`src/rtl/uart_arb_pkg.sv`:
```
// Shared types and defaults for the UART transmit arbiter.
package uart_arb_pkg;

  localparam logic [7:0]  TAG_BASE_DEF  = 8'hF0;
  localparam int unsigned MAX_BURST_DEF = 64;
  localparam int unsigned IDLE_TMO_DEF  = 1023;

  typedef enum logic [2:0] {
    ST_ARB,
    ST_TAG,
    ST_LOAD,
    ST_SEND,
    ST_WAIT_BUSY,
    ST_WAIT_DONE
  } state_t;

endpackage

```
`src/rtl/uart_tx_arb_if.sv`:
```
// Requester byte streams plus the TX engine handshake, shared by arbiter and environment.
interface uart_tx_arb_if #(
  parameter int unsigned N_REQ = 4
);
  localparam int unsigned GW = $clog2(N_REQ);

  logic [N_REQ-1:0]   req_valid;
  logic [8*N_REQ-1:0] req_data;
  logic [N_REQ-1:0]   req_last;
  logic [N_REQ-1:0]   req_ready;
  logic [7:0]         tx_byte;
  logic               tx_req;
  logic               tx_idle;
  logic [GW-1:0]      grant_id;
  logic               busy;

  modport master (
    input  req_valid, req_data, req_last, tx_idle,
    output req_ready, tx_byte, tx_req, grant_id, busy
  );

  modport slave (
    output req_valid, req_data, req_last, tx_idle,
    input  req_ready, tx_byte, tx_req, grant_id, busy
  );
endinterface

```
`src/rtl/uart_rr_pick.sv`:
```
// Combinational round-robin picker: first set request after 'last', wrapping.
module uart_rr_pick #(
  parameter int unsigned N_REQ = 4,
  localparam int unsigned GW   = $clog2(N_REQ)
) (
  input  logic [N_REQ-1:0] req,
  input  logic [GW-1:0]    last,
  output logic             found,
  output logic [GW-1:0]    winner
);

  always_comb begin
    found  = 1'b0;
    winner = '0;
    for (int unsigned i = 1; i <= N_REQ; i++) begin
      if (!found && req[(32'(last) + i) % N_REQ]) begin
        found  = 1'b1;
        winner = GW'((32'(last) + i) % N_REQ);
      end
    end
  end

endmodule

```
`src/rtl/uart_tx_arb.sv`:
```
// Round-robin arbiter sharing one UART TX engine among N_REQ byte streams,
// keeping each granted message contiguous and optionally prefixing a tag byte.
module uart_tx_arb
  import uart_arb_pkg::*;
#(
  parameter int unsigned N_REQ     = 4,
  parameter int unsigned ID_PREFIX = 1,
  parameter logic [7:0]  TAG_BASE  = TAG_BASE_DEF,
  parameter int unsigned MAX_BURST = MAX_BURST_DEF,
  parameter int unsigned IDLE_TMO  = IDLE_TMO_DEF
) (
  input  logic           fpga_sysclk,
  input  logic           rst_fpga_,
  uart_tx_arb_if.master  bus
);

  localparam int unsigned GW = $clog2(N_REQ);

  state_t           state;
  logic [GW-1:0]    grant_q;
  logic [GW-1:0]    last_grant;
  logic [7:0]       cnt;
  logic [15:0]      tmo;
  logic [7:0]       tx_byte_q;
  logic             is_tag;
  logic             last_cap;

  logic             found;
  logic [GW-1:0]    winner;
  logic [7:0]       sel_data;
  logic [N_REQ-1:0] ready;

  uart_rr_pick #(.N_REQ(N_REQ)) u_pick (
    .req    (bus.req_valid),
    .last   (last_grant),
    .found  (found),
    .winner (winner)
  );

  assign sel_data = bus.req_data[8*int'(grant_q) +: 8];

  always_comb begin
    ready = '0;
    if (state == ST_LOAD) ready[grant_q] = 1'b1;
  end

  assign bus.req_ready = ready;
  assign bus.tx_req    = (state == ST_SEND) && bus.tx_idle;
  assign bus.tx_byte   = tx_byte_q;
  assign bus.grant_id  = grant_q;
  assign bus.busy      = (state != ST_ARB);

  always_ff @(posedge fpga_sysclk or negedge rst_fpga_) begin
    if (!rst_fpga_) begin
      state      <= ST_ARB;
      grant_q    <= '0;
      last_grant <= GW'(N_REQ - 1);
      cnt        <= '0;
      tmo        <= '0;
      tx_byte_q  <= '0;
      is_tag     <= 1'b0;
      last_cap   <= 1'b0;
    end else begin
      case (state)
        ST_ARB: begin
          if (found) begin
            grant_q    <= winner;
            last_grant <= winner;
            cnt        <= '0;
            tmo        <= '0;
            state      <= (ID_PREFIX != 0) ? ST_TAG : ST_LOAD;
          end
        end
        ST_TAG: begin
          tx_byte_q <= TAG_BASE | 8'(grant_q);
          is_tag    <= 1'b1;
          state     <= ST_SEND;
        end
        ST_LOAD: begin
          if (bus.req_valid[grant_q]) begin
            tx_byte_q <= sel_data;
            last_cap  <= bus.req_last[grant_q];
            cnt       <= cnt + 8'd1;
            state     <= ST_SEND;
          end else if (tmo == 16'(IDLE_TMO)) begin
            state <= ST_ARB;
          end else begin
            tmo <= tmo + 16'd1;
          end
        end
        ST_SEND: begin
          if (bus.tx_idle) state <= ST_WAIT_BUSY;
        end
        ST_WAIT_BUSY: begin
          if (!bus.tx_idle) state <= ST_WAIT_DONE;
        end
        ST_WAIT_DONE: begin
          if (bus.tx_idle) begin
            // A forced release leaves the message open; the next grant re-tags it.
            if (is_tag) begin
              is_tag <= 1'b0;
              state  <= ST_LOAD;
            end else if (last_cap || cnt == 8'(MAX_BURST)) begin
              state <= ST_ARB;
            end else begin
              tmo   <= '0;
              state <= ST_LOAD;
            end
          end
        end
        default: state <= ST_ARB;
      endcase
    end
  end

endmodule

```
`src/flat_wrapper.sv`:
```
// flat-port wrapper written by rule: the top's interface ports become plain ports
module uart_tx_arb_flat import uart_arb_pkg::*;
#(
  parameter int unsigned N_REQ     = 4,
  parameter int unsigned ID_PREFIX = 1,
  parameter logic [7:0]  TAG_BASE  = TAG_BASE_DEF,
  parameter int unsigned MAX_BURST = MAX_BURST_DEF,
  parameter int unsigned IDLE_TMO  = IDLE_TMO_DEF
)
  (fpga_sysclk, rst_fpga_, bus_req_valid, bus_req_data, bus_req_last, bus_tx_idle, bus_req_ready, bus_tx_byte, bus_tx_req, bus_grant_id, bus_busy);
  uart_tx_arb_if #(.N_REQ(N_REQ)) bus_i ();
  input  logic fpga_sysclk;
  input  logic rst_fpga_;
  input wire logic [$bits(bus_i.req_valid)-1:0] bus_req_valid;
  input wire logic [$bits(bus_i.req_data)-1:0] bus_req_data;
  input wire logic [$bits(bus_i.req_last)-1:0] bus_req_last;
  input wire logic [$bits(bus_i.tx_idle)-1:0] bus_tx_idle;
  output wire logic [$bits(bus_i.req_ready)-1:0] bus_req_ready;
  output wire logic [$bits(bus_i.tx_byte)-1:0] bus_tx_byte;
  output wire logic [$bits(bus_i.tx_req)-1:0] bus_tx_req;
  output wire logic [$bits(bus_i.grant_id)-1:0] bus_grant_id;
  output wire logic [$bits(bus_i.busy)-1:0] bus_busy;
  assign bus_i.req_valid = bus_req_valid;
  assign bus_i.req_data = bus_req_data;
  assign bus_i.req_last = bus_req_last;
  assign bus_i.tx_idle = bus_tx_idle;
  assign bus_req_ready = bus_i.req_ready;
  assign bus_tx_byte = bus_i.tx_byte;
  assign bus_tx_req = bus_i.tx_req;
  assign bus_grant_id = bus_i.grant_id;
  assign bus_busy = bus_i.busy;
  uart_tx_arb #(.N_REQ(N_REQ), .ID_PREFIX(ID_PREFIX), .TAG_BASE(TAG_BASE), .MAX_BURST(MAX_BURST), .IDLE_TMO(IDLE_TMO)) u_core (.fpga_sysclk(fpga_sysclk), .rst_fpga_(rst_fpga_), .bus(bus_i));
endmodule
```
`config.mk`:
```
export PLATFORM = ihp-sg13g2
export DESIGN_NAME = uart_tx_arb_flat
export DESIGN_NICKNAME = d
export VERILOG_FILES = /design/src/rtl/uart_arb_pkg.sv /design/src/rtl/uart_tx_arb_if.sv /design/src/rtl/uart_rr_pick.sv /design/src/rtl/uart_tx_arb.sv /design/src/flat_wrapper.sv
export SDC_FILE = /design/constraint.sdc
export NUM_CORES = 1
export LEC_CHECK = 0
export BUFFER_PORTS_ARGS = -buffer_cell sg13g2_buf_2
export CAP_MARGIN = 20
export CORE_MARGIN = 20
export CORE_UTILIZATION = 35
export DETAILED_ROUTE_END_ITERATION = 16
export PLACE_DENSITY = 0.6
export SLEW_MARGIN = 0
export SYNTH_ARGS = -nofsm -noshare
export SYNTH_HDL_FRONTEND = slang
export SYNTH_SLANG_ARGS = --single-unit
```
`constraint.sdc`:
```
create_clock -name fpga_sysclk -period 1.8 [get_ports fpga_sysclk]
set_clock_uncertainty 0.1 [all_clocks]
set_input_delay 0.09 -clock fpga_sysclk [delete_from_list [all_inputs] [get_ports fpga_sysclk]]
set_output_delay 0.09 -clock fpga_sysclk [all_outputs]
set_load 0.05 [all_outputs]
```
# Word level (Yosys, flattened, before mapping)
# Index checks and enable logic that the tools add are counted.
# totals
reg_bits	41
latchBits	0
mem_bits_rw	0
rom_bits	0
in_bits	43
out_inout_bits	16
word_cells	106
mem_count	0
# op_classes
addsub	6
mul	0
div_mod_pow	0
magnitude_cmp	6
n_eq_ne	17
shifts	1
mux	46
n_bitwise	0
n_reduce_logical	22
# ops
operator	count
$mux 16	6
$pmux 16 s3	1
$pmux 8 s2	2
$shiftx 32x6->8	1
$mux 8	3
$mux 3	7
$pmux 3 s6	1
$add 16x1->16 const B	1
$eq 16x10->1 const B	1
$ne 2x2->1 const B	8
$lt 2x3->1 const B	5
$bmux 1 s2	6
$mux 1	12
$mux 2	5
$add 8x1->8 const B	1
$eq 8x7->1 const B	1
$reduce_and 2->1	4
$reduce_and 7->1	1
$eq 3x2->1 const B	2
$eq 3x3->1 const B	2
$reduce_bool 2->1	3
$reduce_bool 3->1	2
$logic_and 1x1->1	5
$reduce_and 5->1	1
other kinds (13)	17

# Longest topological paths before layout
# Gate-level depths: netlist of run 1.
# depth
ltp_word	15
depth_mapped	8
ltp_nobuf	5

# Hierarchy
# From an unflattened synthesis of run 1, not the netlist that was laid out.
# unflattened
cells_unflattened	300
area_unflattened_um2	4700.7
# modules_own_cells
mod	n_inst	cells_per_inst	area_each_um2	seq_area_each_um2
uart_tx_arb	1	285	4552.0	2008.5
uart_rr_pick	1	15	148.7	0.0

# Worst setup path before layout of run 1
# No wires, ideal clock.
# synth_timing
kind	register -> register
startpoint	reg u_core.grant_q[1], in the netlist u_core.bus.grant_id[1]
endpoint	reg u_core.tmo[0]
setup_ns	0.125
arrival_time_ns	1.388
t_required_ns	1.575
path_slack_ns	0.187
path_stages_with_launch	7
n_path_buf	2
period_less_slack_ns	1.613
cell_sequence	dfrbpq_1 buf_8 mux4_1 a221oi_1 and3_2 buf_8 a21oi_2
# synth_via
elab_chain_cells	4
# synth_rtl
item	line	text
start, declared	uart_tx_arb.sv:20	logic [GW-1:0] grant_q;
start signal, assigned	uart_tx_arb.sv:67	grant_q <= winner;
$bmux 1 s2	uart_tx_arb.sv:80	if (bus.req_valid[grant_q]) begin
$mux 1 (not written as such)	uart_tx_arb.sv:80	
$ne 2x2->1 (no source line)	--	
$reduce_and 7->1 (no source line)	--	
end signal, assigned	uart_tx_arb.sv:88	tmo <= tmo + 16'd1;
end, declared	uart_tx_arb.sv:23	logic [15:0] tmo;
# No other way between the ends. The select of a mux whose other input is x is not followed.
# A chain may end at the register's enable or synchronous reset.

# Final worst setup path of run 1
# layout_timing
startpoint	reg u_core.grant_q[1], in the netlist u_core.bus.grant_id[1]
endpoint	reg u_core.tmo[2]
# Same word-level chain as after synthesis.

==> results of run 1 <==
-- synth_stat cells (2+ instances only) --
cell / instances
nand4_1: 8
inv_1: 25
xor2_1: 6
or2_1: 2
or4_1: 4
and3_1: 6
buf_2: 2
dfrbpq_1: 41
buf_8: 3
mux4_1: 9
nor3_1: 8
mux2_1: 6
buf_1: 8
nor2_1: 20
nand2b_1: 7
a21oi_1: 23
nand3_1: 11
nor2b_1: 4
a22oi_1: 9
and4_1: 2
nand2_1: 19
or3_1: 3
and2_1: 3
nor4_1: 4
a221oi_1: 3
a21o_1: 5
o21ai_1: 33
-- sequential cells by signal, indices dropped and copies added (netlist names) --
register	count
u_core.is_tag	1
u_core.bus.grant_id	2
u_core.tmo	16
u_core.bus.tx_byte	8
u_core.last_grant	2
u_core.last_cap	1
u_core.state	3
u_core.cnt	8
-- layer usage --
layer | vias to the layer above | GRT usage, %
Metal5 | - | 0
Metal4 | 0 | 0
Metal3 | 41 | 8.57
Metal2 | 1038 | 13.9
Metal1 | 1208 | -
-- worst min path at each step --
stage                                start  slack, ns                endpoint
final                     bus_req_valid[2]       0.05  u_core.bus.grant_id[0]
after floorplan                  rst_fpga_       0.09  u_core.bus.grant_id[0]
after global placement       u_core.tmo[9]       0.18           u_core.tmo[9]
after CTS                 bus_req_valid[2]       0.04  u_core.bus.grant_id[0]
after global routing      bus_req_valid[2]       0.04  u_core.bus.grant_id[0]
after detailed placement     u_core.tmo[9]       0.19           u_core.tmo[9]
-- critical path: cells and delay by family (launching register included) --
kind / cells / cell delay, ns
compound gates: 2 / 0.35
buf+inv: 1 / 0.21
flops: 1 / 0.20
mux: 1 / 0.30
simple gates: 2 / 0.26
-- repair_timing --
item | CTS | global route
resized for setup | 0 | 0
hold buffers | 1 | 0
hold endpoints to repair | 4 | 0
-- kinds of logic (layout without fill, tap and decap cells) --
| kind of cell | count (synthesis) | after routing | synth area share (%) |
|---|---|---|---|
| AND/OR/NAND/NOR | 105 | 105 | 21.7 |
| AO/OA/AOI/OAI | 74 | 74 | 16.0 |
| multiplexers | 15 | 15 | 9.94 |
| XOR/XNOR | 6 | 6 | 1.92 |
| flip-flops | 41 | 41 | 44.2 |
| buffers and inverters | 38 | 122 | 6.23 |
-- power by group through the flow --
stage               clock network (mW)  registers (mW)  logic [mW]
finish                           0.411            1.83        1.46
global route                     0.462            1.85        1.60
global placement                     0            1.84        1.46
CTS                              0.431            1.83        1.48
detailed placement                   0            1.85        1.47
floorplan                            0            1.90       0.982
-- layout make-up --
cell class,count,area (µm²)
Timing Repair Buffer,81,704
Multi-Input combinational cell,200,2250
Clock inverter,7,38.1
Fill cell,781,7200
Inverter,25,136
Clock buffer,9,131
Sequential cell,41,2010
==> summary.txt, run 1 <==
Yosys
  – Main synth FF type: dfrbpq_1
  – Yosys reg bits: 41
  – Yosys top cell by area: dfrbpq_1
  – Sequential area share after synthesis: 44.2%
  – Syn. warnings: 1
  – Synth cell types: 32
  – Largest cells by area after synthesis: dfrbpq_1, mux4_1, o21ai_1
  – Mapped Area: 4540 µm²
  – Synth top area share: 44.2%
  – Syn_area_per_cell: 16.3 µm²
  – Syn_nets: 322
  – Cells after synthesis: 279

STA
  – Final worst slack: 0.262 ns
  – RSZ-0062 raised after global routing: false
  – Final min period: 1.54 ns
  – Actual slew at the worst max-slew pin: 0.299 ns
  – Final Hold Vio Count: 0
  – Max-fanout violation count: 0
  – Hold Slack: 0.0480 ns
  – Final setup vio count: 0
  – Slew HR: 88.1%
  – Fin crit share: 85.4%
  – Slew Viols, Final: 0
  – F_max: 650 MHz
  – Setup TNS: 0 ns

Clocking
  – Clk slew on worst S/H paths: 0.04 ns
  – Post-CTS Repair Setup Buffers: 0
  – Skew-Pair Late Insertion Delay: 0.22 ns
  – CTS Buf Count: 9
  – Clock Tree Buf Depth: 2
  – Root buffer cell: buf_4
  – CTS H-tree lvls: 3
  – CTS tree: built
  – # clock sinks: 41

Power and ir drop
  – Power Total: 3.70 mW
  – Leak pwr: 472 nW
  – Sw Pwr: 1.24 mW
  – Pwr per Cell Area: 702 nW/µm²
  – Switching share of power: 33.6%
  – Int Power: 2.46 mW
  – Clock power share: 11.1%
  – Seq pwr share: 49.4%
  – Combinational fraction of design power: 39.5%
  – Worst IR Drop VDD: 8020 µV

Worst setup path
  – Crit-path cells: mux4_1, or3_1, a21oi_1, buf_2, nand2b_1, a22oi_1
  – R2r endpoint: u_core.tmo[2]
  – CP Capture Type: flop
  – CP max-delay cell: mux4_1
  – R2r startpoint: u_core.bus.grant_id[1]
  – CP max stage delay: 0.30 ns
  – Crit-path max FO: 8
  – Arrival time of the worst setup path: 1.53 ns
  – R2R setup slack: 0.26 ns
  – Setup crit end: u_core.tmo[2]
  – Crit path from: u_core.bus.grant_id[1]
  – Required time of the critical path: 1.79 ns
  – Critical path class: reg2reg
  – Startpoint types: flop
  – Worst Reg-to-Reg Cells: 6

Routing
  – Via count: 2287
  – Metal3 Wirelength: 4.03 mm
  – Metal4 wire len: 186 µm
  – Initial DRT Pass Iterations: 4
  – Drc violations: 0
  – WL/cell: 25.5 µm
  – Final WL: 9.24 mm
  – Routed Antenna Nets: 0
  – Vias per cell: 6.30
  – Starting DRT DRC Count: 104
  – Top layer in use: Metal4
  – DRT Metal2 WL: 5.03 mm

Global route
  – Vias in the first global route: 2355
  – Largest net degree at the start of global routing: 9
  – Tot GR Track Use: 5.46%
  – Overflow after GRT: 0
  – Antenna violations before repair: 0
  – First-pass GRT wire length: 14.8 mm

Floorplan
  – Die Y: 154 µm
  – # IOs: 59
  – Num rows: 29
  – Tap Count: 0
  – Die width: 154 µm
  – Total Die Area: 23700 µm²
  – Initial Util: 36.4%
  – Core Area: 12500 µm²

Place
  – Input/output buffers: 58
  – GPL Wtd Cong: 0.569
  – Placed instance count: 346
  – HPWL Detailed: 7.34 mm
  – Dpl ws: 0.266 ns
  – Placed Area: 5080 µm²

Run
  – Max cap viols: 0

Finish
  – Finished Core Util: 42.3%
  – Synthesis-to-finish area growth: 16.0%
  – Leading cell type in the layout, fill and taps excluded: buf_2
  – Layout cell share with drive strength beyond 1: 19.8%
  – Post-Layout Inst Area: 5270 µm²
  – Final #Nets: 401
  – Ant diodes: 0
  – Non-filler cells, final: 363
  – Most frequent cells in the layout: buf_2, dfrbpq_1, o21ai_1, inv_1, a21oi_1

Hold path
  – Hold Path Class: in2reg
  – Hold Crit Depth: 4

Run status
  – Status: complete, no violations
Power figures use the tool's default switching activity.
==> run 2: changes to the inputs <==
--- a/config.mk
+++ b/config.mk
@@ -5,12 +5,13 @@
 export SDC_FILE = /design/constraint.sdc
 export NUM_CORES = 1
 export LEC_CHECK = 0
+export ABC_AREA = 1
 export BUFFER_PORTS_ARGS = -buffer_cell sg13g2_buf_2
 export CAP_MARGIN = 20
 export CORE_MARGIN = 20
 export CORE_UTILIZATION = 35
 export DETAILED_ROUTE_END_ITERATION = 16
-export PLACE_DENSITY = 0.6
+export PLACE_DENSITY = 0.61
 export SLEW_MARGIN = 0
 export SYNTH_ARGS = -nofsm -noshare
 export SYNTH_HDL_FRONTEND = slang
==> summary.txt, run 2 <==
Floorplan
  – Total Die Area: 23000 µm² (was 23700 µm²)
  – # IOs: 59 (unchanged)
  – Num rows: 28 (was 29)
  – Tap Count: 0 (unchanged)
  – Core Area: 11800 µm² (was 12500 µm²)
  – Initial Util: 37.0% (was 36.4%)
  – Die Y: 152 µm (was 154 µm)
  – Die width: 152 µm (was 154 µm)

Routing
  – WL/cell: 22.2 µm (was 25.5 µm)
  – Vias per cell: 5.77 (was 6.30)
  – Metal3 Wirelength: 3.89 mm (was 4.03 mm)
  – Via count: 2331 (was 2287)
  – Starting DRT DRC Count: 85 (was 104)
  – Drc violations: 0 (unchanged)
  – DRT Metal2 WL: 4.93 mm (was 5.03 mm)
  – Initial DRT Pass Iterations: 4 (unchanged)
  – Metal4 wire len: 156 µm (was 186 µm)
  – Routed Antenna Nets: 0 (unchanged)
  – Final WL: 8.98 mm (was 9.24 mm)

Finish
  – Fillers: 754 (was 781)
  – Synthesis-to-finish area growth: 18.8% (was 16.0%)
  – Final #Nets: 442 (was 401)
  – Most flops, register: u_core.tmo (unchanged)
  – Most frequent cells in the layout: buf_2, inv_1, dfrbpq_1, a21oi_1, nor2_1 (was buf_2, dfrbpq_1, o21ai_1, inv_1, a21oi_1)
  – Reg area: 2010 µm² (unchanged)
  – Leading cell type in the layout, fill and taps excluded: buf_2 (unchanged)
  – Post-Layout Inst Area: 5180 µm² (was 5270 µm²)
  – Finished Core Util: 44.0% (was 42.3%)
  – Max reg flops: 16 (unchanged)
  – Multi-input logic area: 1980 µm² (was 2250 µm²)
  – Ant diodes: 0 (unchanged)
  – Layout cell share with drive strength beyond 1: 22.8% (was 19.8%)

Worst setup path
  – Most frequent CP cell: nor3_2
  – Arrival time of the worst setup path: 1.66 ns (was 1.53 ns)
  – Required time of the critical path: 1.82 ns (was 1.79 ns)
  – CP max-delay cell: dfrbpq_1 (was mux4_1)
  – Crit-path max FO: 4 (was 8)
  – Critical path class: reg2reg (unchanged)
  – Crit-path cells: nand2_2, nor3_2, nand4_1, nor3_2, buf_1, nand3_1, nor3_2, nand3_1, nor2_1, nand2b_1, nand2_1 (was mux4_1, or3_1, a21oi_1, buf_2, nand2b_1, a22oi_1)
  – Startpoint types: flop (unchanged)
  – CP Capture Type: flop (unchanged)
  – CP max stage delay: 0.21 ns (was 0.30 ns)

Yosys
  – Synth top area share: 46.1% (was 44.2%)
  – Syn. warnings: 1 (unchanged)
  – Main synth FF type: dfrbpq_1 (unchanged)
  – Yosys top cell by area: dfrbpq_1 (unchanged)
  – Cells after synthesis: 315 (was 279)
  – Syn_area_per_cell: 13.8 µm² (was 16.3 µm²)
  – Syn_nets: 358 (was 322)
  – Mapped Area: 4360 µm² (was 4540 µm²)
  – Sequential area share after synthesis: 46.1% (was 44.2%)
  – Most numerous cell in the Yosys netlist: inv_1 (was dfrbpq_1)
  – Synth cell types: 28 (was 32)
  – Leading cell types by count after synthesis: inv_1, dfrbpq_1, a21oi_1 (was dfrbpq_1, o21ai_1, inv_1)
  – Yosys reg bits: 41 (unchanged)
  – Largest cells by area after synthesis: dfrbpq_1, a21oi_1, inv_1 (was dfrbpq_1, mux4_1, o21ai_1)

Run status
  – Status: complete, no violations (unchanged)

Place
  – Input/output buffers: 58 (unchanged)
  – Dpl ws: 0.186 ns (was 0.266 ns)
  – Placed Area: 4970 µm² (was 5080 µm²)
  – HPWL Detailed: 7.19 mm (was 7.34 mm)
  – GPL Wtd Cong: 0.565 (was 0.569)

Global route
  – First-pass GRT wire length: 14.2 mm (was 14.8 mm)
  – Largest net degree at the start of global routing: 9 (unchanged)
  – Antenna violations before repair: 0 (unchanged)
  – Vias in the first global route: 2385 (was 2355)
  – Overflow after GRT: 0 (unchanged)
  – Tot GR Track Use: 5.35% (was 5.46%)

Clocking
  – Clock Tree Buf Depth: 2 (unchanged)
  – CTS Buf Count: 9 (unchanged)
  – CTS tree: built (unchanged)
  – # clock sinks: 41 (unchanged)
  – Root buffer cell: buf_4 (unchanged)
  – Skew-Pair Late Insertion Delay: 0.23 ns (was 0.22 ns)
  – CTS H-tree lvls: 3 (unchanged)
  – Clk slew on worst S/H paths: 0.04 ns (about the same)

Hold path
  – Hold Path Class: in2reg (unchanged)

STA
  – Fin crit share: 91.3% (was 85.4%)
  – Slew HR: 90.9% (was 88.1%)
  – RSZ-0062 raised after global routing: false (unchanged)
  – Final worst slack: 0.157 ns (was 0.262 ns)
  – F_max: 609 MHz (was 650 MHz)
  – Final min period: 1.64 ns (was 1.54 ns)
  – Final setup vio count: 0 (unchanged)
  – Max-fanout violation count: 0 (unchanged)
  – Slew Viols, Final: 0 (unchanged)
  – Final Hold Vio Count: 0 (unchanged)
  – Actual slew at the worst max-slew pin: 0.227 ns (was 0.299 ns)
  – Setup TNS: 0 ns (unchanged)

Power and ir drop
  – Worst IR Drop VDD: 7960 µV (was 8020 µV)
  – Leak pwr: 428 nW (was 472 nW)
  – Pwr per Cell Area: 681 nW/µm² (was 702 nW/µm²)

Run
  – Max cap viols: 0 (unchanged)
## run 2: cell count changes in the layout (fill, tap and decap cells not counted), moves of 6 or more
cell	change
mux4_1	-9
nor2_1	+13
xor2_1	-6
a22oi_1	+9
a21oi_1	+12
o21ai_1	-7
inv_1	+25
nand2_1	+9
## run 2: cells by family after synthesis
group           Yosys count  synth area share, %
flops                    41                 46.1
buf+inv                  63                 8.57
mux                       1                0.416
simple gates            121                 24.6
xor+xnor                  2                0.666
compound gates           87                 19.7
## run 2: final cells by class
type | count | area share (%)
clock buffers | 9 | 2.52
repair buffers | 80 | 13.5
clock inverters | 7 | 0.736
multi-input cells | 211 | 38.3
inverters | 56 | 6.16
flip-flops and latches | 41 | 38.8
## run 2: worst max-delay path: cells and delay by family, from the launching register on
family / cells / cell delay, ns
buf+inv: 1 / 0.10
flops: 1 / 0.21
simple gates: 10 / 1.12
## run 2: final timing paths
kind	cells after the start	from	slack (ns)	to
max	11	u_core.tmo[0]	0.16	u_core.tmo[15]
max in group asynchronous	4	rst_fpga_	0.77	u_core.cnt[7]
min	4	bus_req_data[14]	0.04	u_core.bus.tx_byte[6]
min reg2reg	2	u_core.bus.tx_byte[0]	0.20	u_core.bus.tx_byte[0]
min in group asynchronous	2	rst_fpga_	0.35	u_core.tmo[3]
max reg2reg	11	u_core.tmo[0]	0.16	u_core.tmo[15]
## run 2: power breakdown
part           switching [mW]  total [mW]  internal [mW]
sequential              0.109        1.66           1.55
clock                   0.222       0.417          0.195
combinational           0.985        1.45          0.469
total                    1.32        3.53           2.21
## run 2: what timing repair did
action / in CTS / in global routing
setup endpoints to repair: 0 / 6
resized for setup: 0 / 3
endpoints found under the hold margin: 4 / 0
setup buffers: 0 / 3
hold buffers: 1 / 0
## run 2: layer usage
layer   share of wire (%)  up-vias  global-route usage (%)
Metal4                1.7        0                       0
Metal3                 43       39                    8.25
Metal2                 55     1019                    13.8
Metal1                  -     1273                       -
Metal5                  0        -                       0
## run 2: metrics by stage
| step | power (mW) | hold WS (ns) | instances |
|---|---|---|---|
| finish | 3.53 | 0.0437 | 404 |
| global route | 3.75 | 0.0208 | 404 |
| CTS | 3.54 | 0.0377 | 401 |
| detailed placement | 3.12 | 0.190 | 384 |
| global placement | 3.10 | 0.190 | 384 |
| floorplan | 2.70 | 0.0870 | 315 |
==> run 3: changes to the inputs <==
--- a/config.mk
+++ b/config.mk
@@ -11,7 +11,7 @@
 export CORE_MARGIN = 20
 export CORE_UTILIZATION = 35
 export DETAILED_ROUTE_END_ITERATION = 16
-export PLACE_DENSITY = 0.61
+export PLACE_DENSITY_LB_ADDON = 0.25
 export SLEW_MARGIN = 0
 export SYNTH_ARGS = -nofsm -noshare
 export SYNTH_HDL_FRONTEND = slang
==> summary.txt, run 3 (synthesized netlist as in run 2, its figures left out) <==
Global route
  – Overflow after GRT: 0 (unchanged)
  – Tot GR Track Use: 5.62% (was 5.35%)
  – First-pass GRT wire length: 14.8 mm (was 14.2 mm)
  – Largest net degree at the start of global routing: 9 (unchanged)
  – Antenna violations before repair: 0 (unchanged)
  – Vias in the first global route: 2398 (was 2385)

Finish
  – Layout cell share with drive strength beyond 1: 22.1% (was 22.8%)
  – Final #Nets: 440 (was 442)
  – Most frequent cells in the layout: buf_2, inv_1, dfrbpq_1, a21oi_1, nor2_1 (unchanged)
  – Ant diodes: 0 (unchanged)
  – Leading cell type in the layout, fill and taps excluded: buf_2 (unchanged)
  – Max reg flops: 16 (unchanged)
  – Most flops, register: u_core.tmo (unchanged)
  – Finished Core Util: 43.8% (was 44.0%)
  – Synthesis-to-finish area growth: 18.3% (was 18.8%)

Power and ir drop
  – Leak pwr: 428 nW (about the same)
  – Worst IR Drop VDD: 5680 µV (was 7960 µV)
  – Pwr per Cell Area: 681 nW/µm² (about the same)

Worst setup path
  – Setup crit end: u_core.tmo[12] (was u_core.tmo[15])
  – CP Capture Type: flop (unchanged)
  – Worst Reg-to-Reg Cells: 13 (was 11)
  – Startpoint types: flop (unchanged)
  – R2r endpoint: u_core.tmo[12] (was u_core.tmo[15])
  – Arrival time of the worst setup path: 1.61 ns (was 1.66 ns)
  – R2R setup slack: 0.20 ns (was 0.16 ns)
  – Crit path from: u_core.state[1] (was u_core.tmo[0])
  – Crit-path max FO: 5 (was 4)
  – Required time of the critical path: 1.81 ns (was 1.82 ns)
  – Critical path class: reg2reg (unchanged)
  – R2r startpoint: u_core.state[1] (was u_core.tmo[0])

STA
  – Max-fanout violation count: 0 (unchanged)
  – Slew HR: 91.7% (was 90.9%)
  – Final Hold Vio Count: 0 (unchanged)
  – Setup TNS: 0 ns (unchanged)
  – RSZ-0062 raised after global routing: false (unchanged)
  – Final setup vio count: 0 (unchanged)
  – Actual slew at the worst max-slew pin: 0.207 ns (was 0.227 ns)
  – Final min period: 1.60 ns (was 1.64 ns)
  – F_max: 625 MHz (was 609 MHz)
  – Slew Viols, Final: 0 (unchanged)
  – Fin crit share: 88.9% (was 91.3%)

Clocking
  – Clock Tree Buf Depth: 2 (unchanged)
  – CTS Buf Count: 9 (unchanged)
  – Root buffer cell: buf_4 (unchanged)
  – Post-CTS Repair Setup Buffers: 0 (unchanged)
  – Clk slew on worst S/H paths: 0.05 ns (was 0.04 ns)
  – # clock sinks: 41 (unchanged)
  – CTS H-tree lvls: 3 (unchanged)
  – CTS tree: built (unchanged)
  – Skew-Pair Late Insertion Delay: 0.23 ns (about the same)

Floorplan
  – Num rows: 28 (unchanged)
  – # IOs: 59 (unchanged)
  – Tap Count: 0 (unchanged)
  – Initial Util: 37.0% (unchanged)
  – Die Y: 152 µm (unchanged)
  – Die width: 152 µm (unchanged)
  – Total Die Area: 23000 µm² (unchanged)
  – Core Area: 11800 µm² (unchanged)

Run status
  – Status: complete, no violations (unchanged)

Routing
  – Initial DRT Pass Iterations: 4 (unchanged)
  – Via count: 2278 (was 2331)
  – Final WL: 9.18 mm (was 8.98 mm)
  – Starting DRT DRC Count: 77 (was 85)
  – WL/cell: 22.8 µm (was 22.2 µm)
  – Vias per cell: 5.67 (was 5.77)
  – Routed Antenna Nets: 0 (unchanged)
  – Drc violations: 0 (unchanged)

Hold path
  – Hold Path Class: in2reg (unchanged)

Place
  – Input/output buffers: 58 (unchanged)
  – HPWL Detailed: 7.49 mm (was 7.19 mm)
  – GPL Wtd Cong: 0.529 (was 0.565)

Run
  – Max cap viols: 0 (unchanged)
==> run 3: worst min-delay path by stage <==
stage | startpoint | end | slack, ns | cells past startpoint
6_report | bus_req_last[3] | u_core.last_cap | 0.05 | 4
5_1_grt | bus_req_data[20] | u_core.bus.tx_byte[4] | 0.05 | 4
4_1_cts | bus_req_last[3] | u_core.last_cap | 0.04 | 4
3_5_place_dp | u_core.bus.tx_byte[7] | u_core.bus.tx_byte[7] | 0.20 | 2
3_3_place_gp | u_core.bus.tx_byte[0] | u_core.bus.tx_byte[0] | 0.19 | 2
2_1_floorplan | rst_fpga_ | u_core.bus.grant_id[0] | 0.09 | 0
==> run 3: through the flow <==
stage	setup slack, ns	cell area, µm²	power [mW]	hold slack [ns]	std cells
floorplan	0.296	4360	2.70	0.0870	315
global placement	0.236	4970	3.11	0.189	385
detailed placement	0.202	4970	3.12	0.198	385
CTS	0.176	5160	3.54	0.0431	402
global route	0.00817	5160	3.75	0.0530	402
finish	0.200	5160	3.51	0.0543	402
==> run 3: critical path, stage by stage, from the launching register on <==
cell	delay (ns)
dfrbpq_1	0.21
inv_2	0.07
nand2_1	0.07
nor2_1	0.09
inv_1	0.07
nor2_1	0.09
nand3_1	0.10
and2_1	0.09
nor3_2	0.10
nand2_2	0.10
inv_4	0.05
buf_1	0.13
nand4_1	0.12
a21oi_1	0.08
==> run 3: cell type report <==
cell class / count / area [µm²]
Fill cell: 764 / 6630
Sequential cell: 41 / 2010
Multi-Input combinational cell: 211 / 1980
Timing Repair Buffer: 78 / 682
Inverter: 56 / 319
Clock buffer: 9 / 131
Clock inverter: 7 / 38.1
==> run 3: power breakdown <==
| group | internal (mW) | switching [mW] |
|---|---|---|
| Combinational | 0.464 | 0.981 |
| Clock | 0.196 | 0.225 |
| Sequential | 1.55 | 0.100 |
| Total | 2.21 | 1.31 |
==> run 3: per-layer routing <==
metal	wire length (µm)	share of wire (%)	GRT usage [%]	up-vias
Metal5	0	0	0	-
Metal4	144	1.6	0	0
Metal3	3870	42	8.42	24
Metal2	5170	56	14.8	985
Metal1	-	-	-	1269
==> run 3: repair_timing <==
action / in CTS / in global routing
hold endpoints to repair: 4 / 0
setup endpoints to repair: 0 / 3
hold buffers: 1 / 0
gates resized for setup: 0 / 1
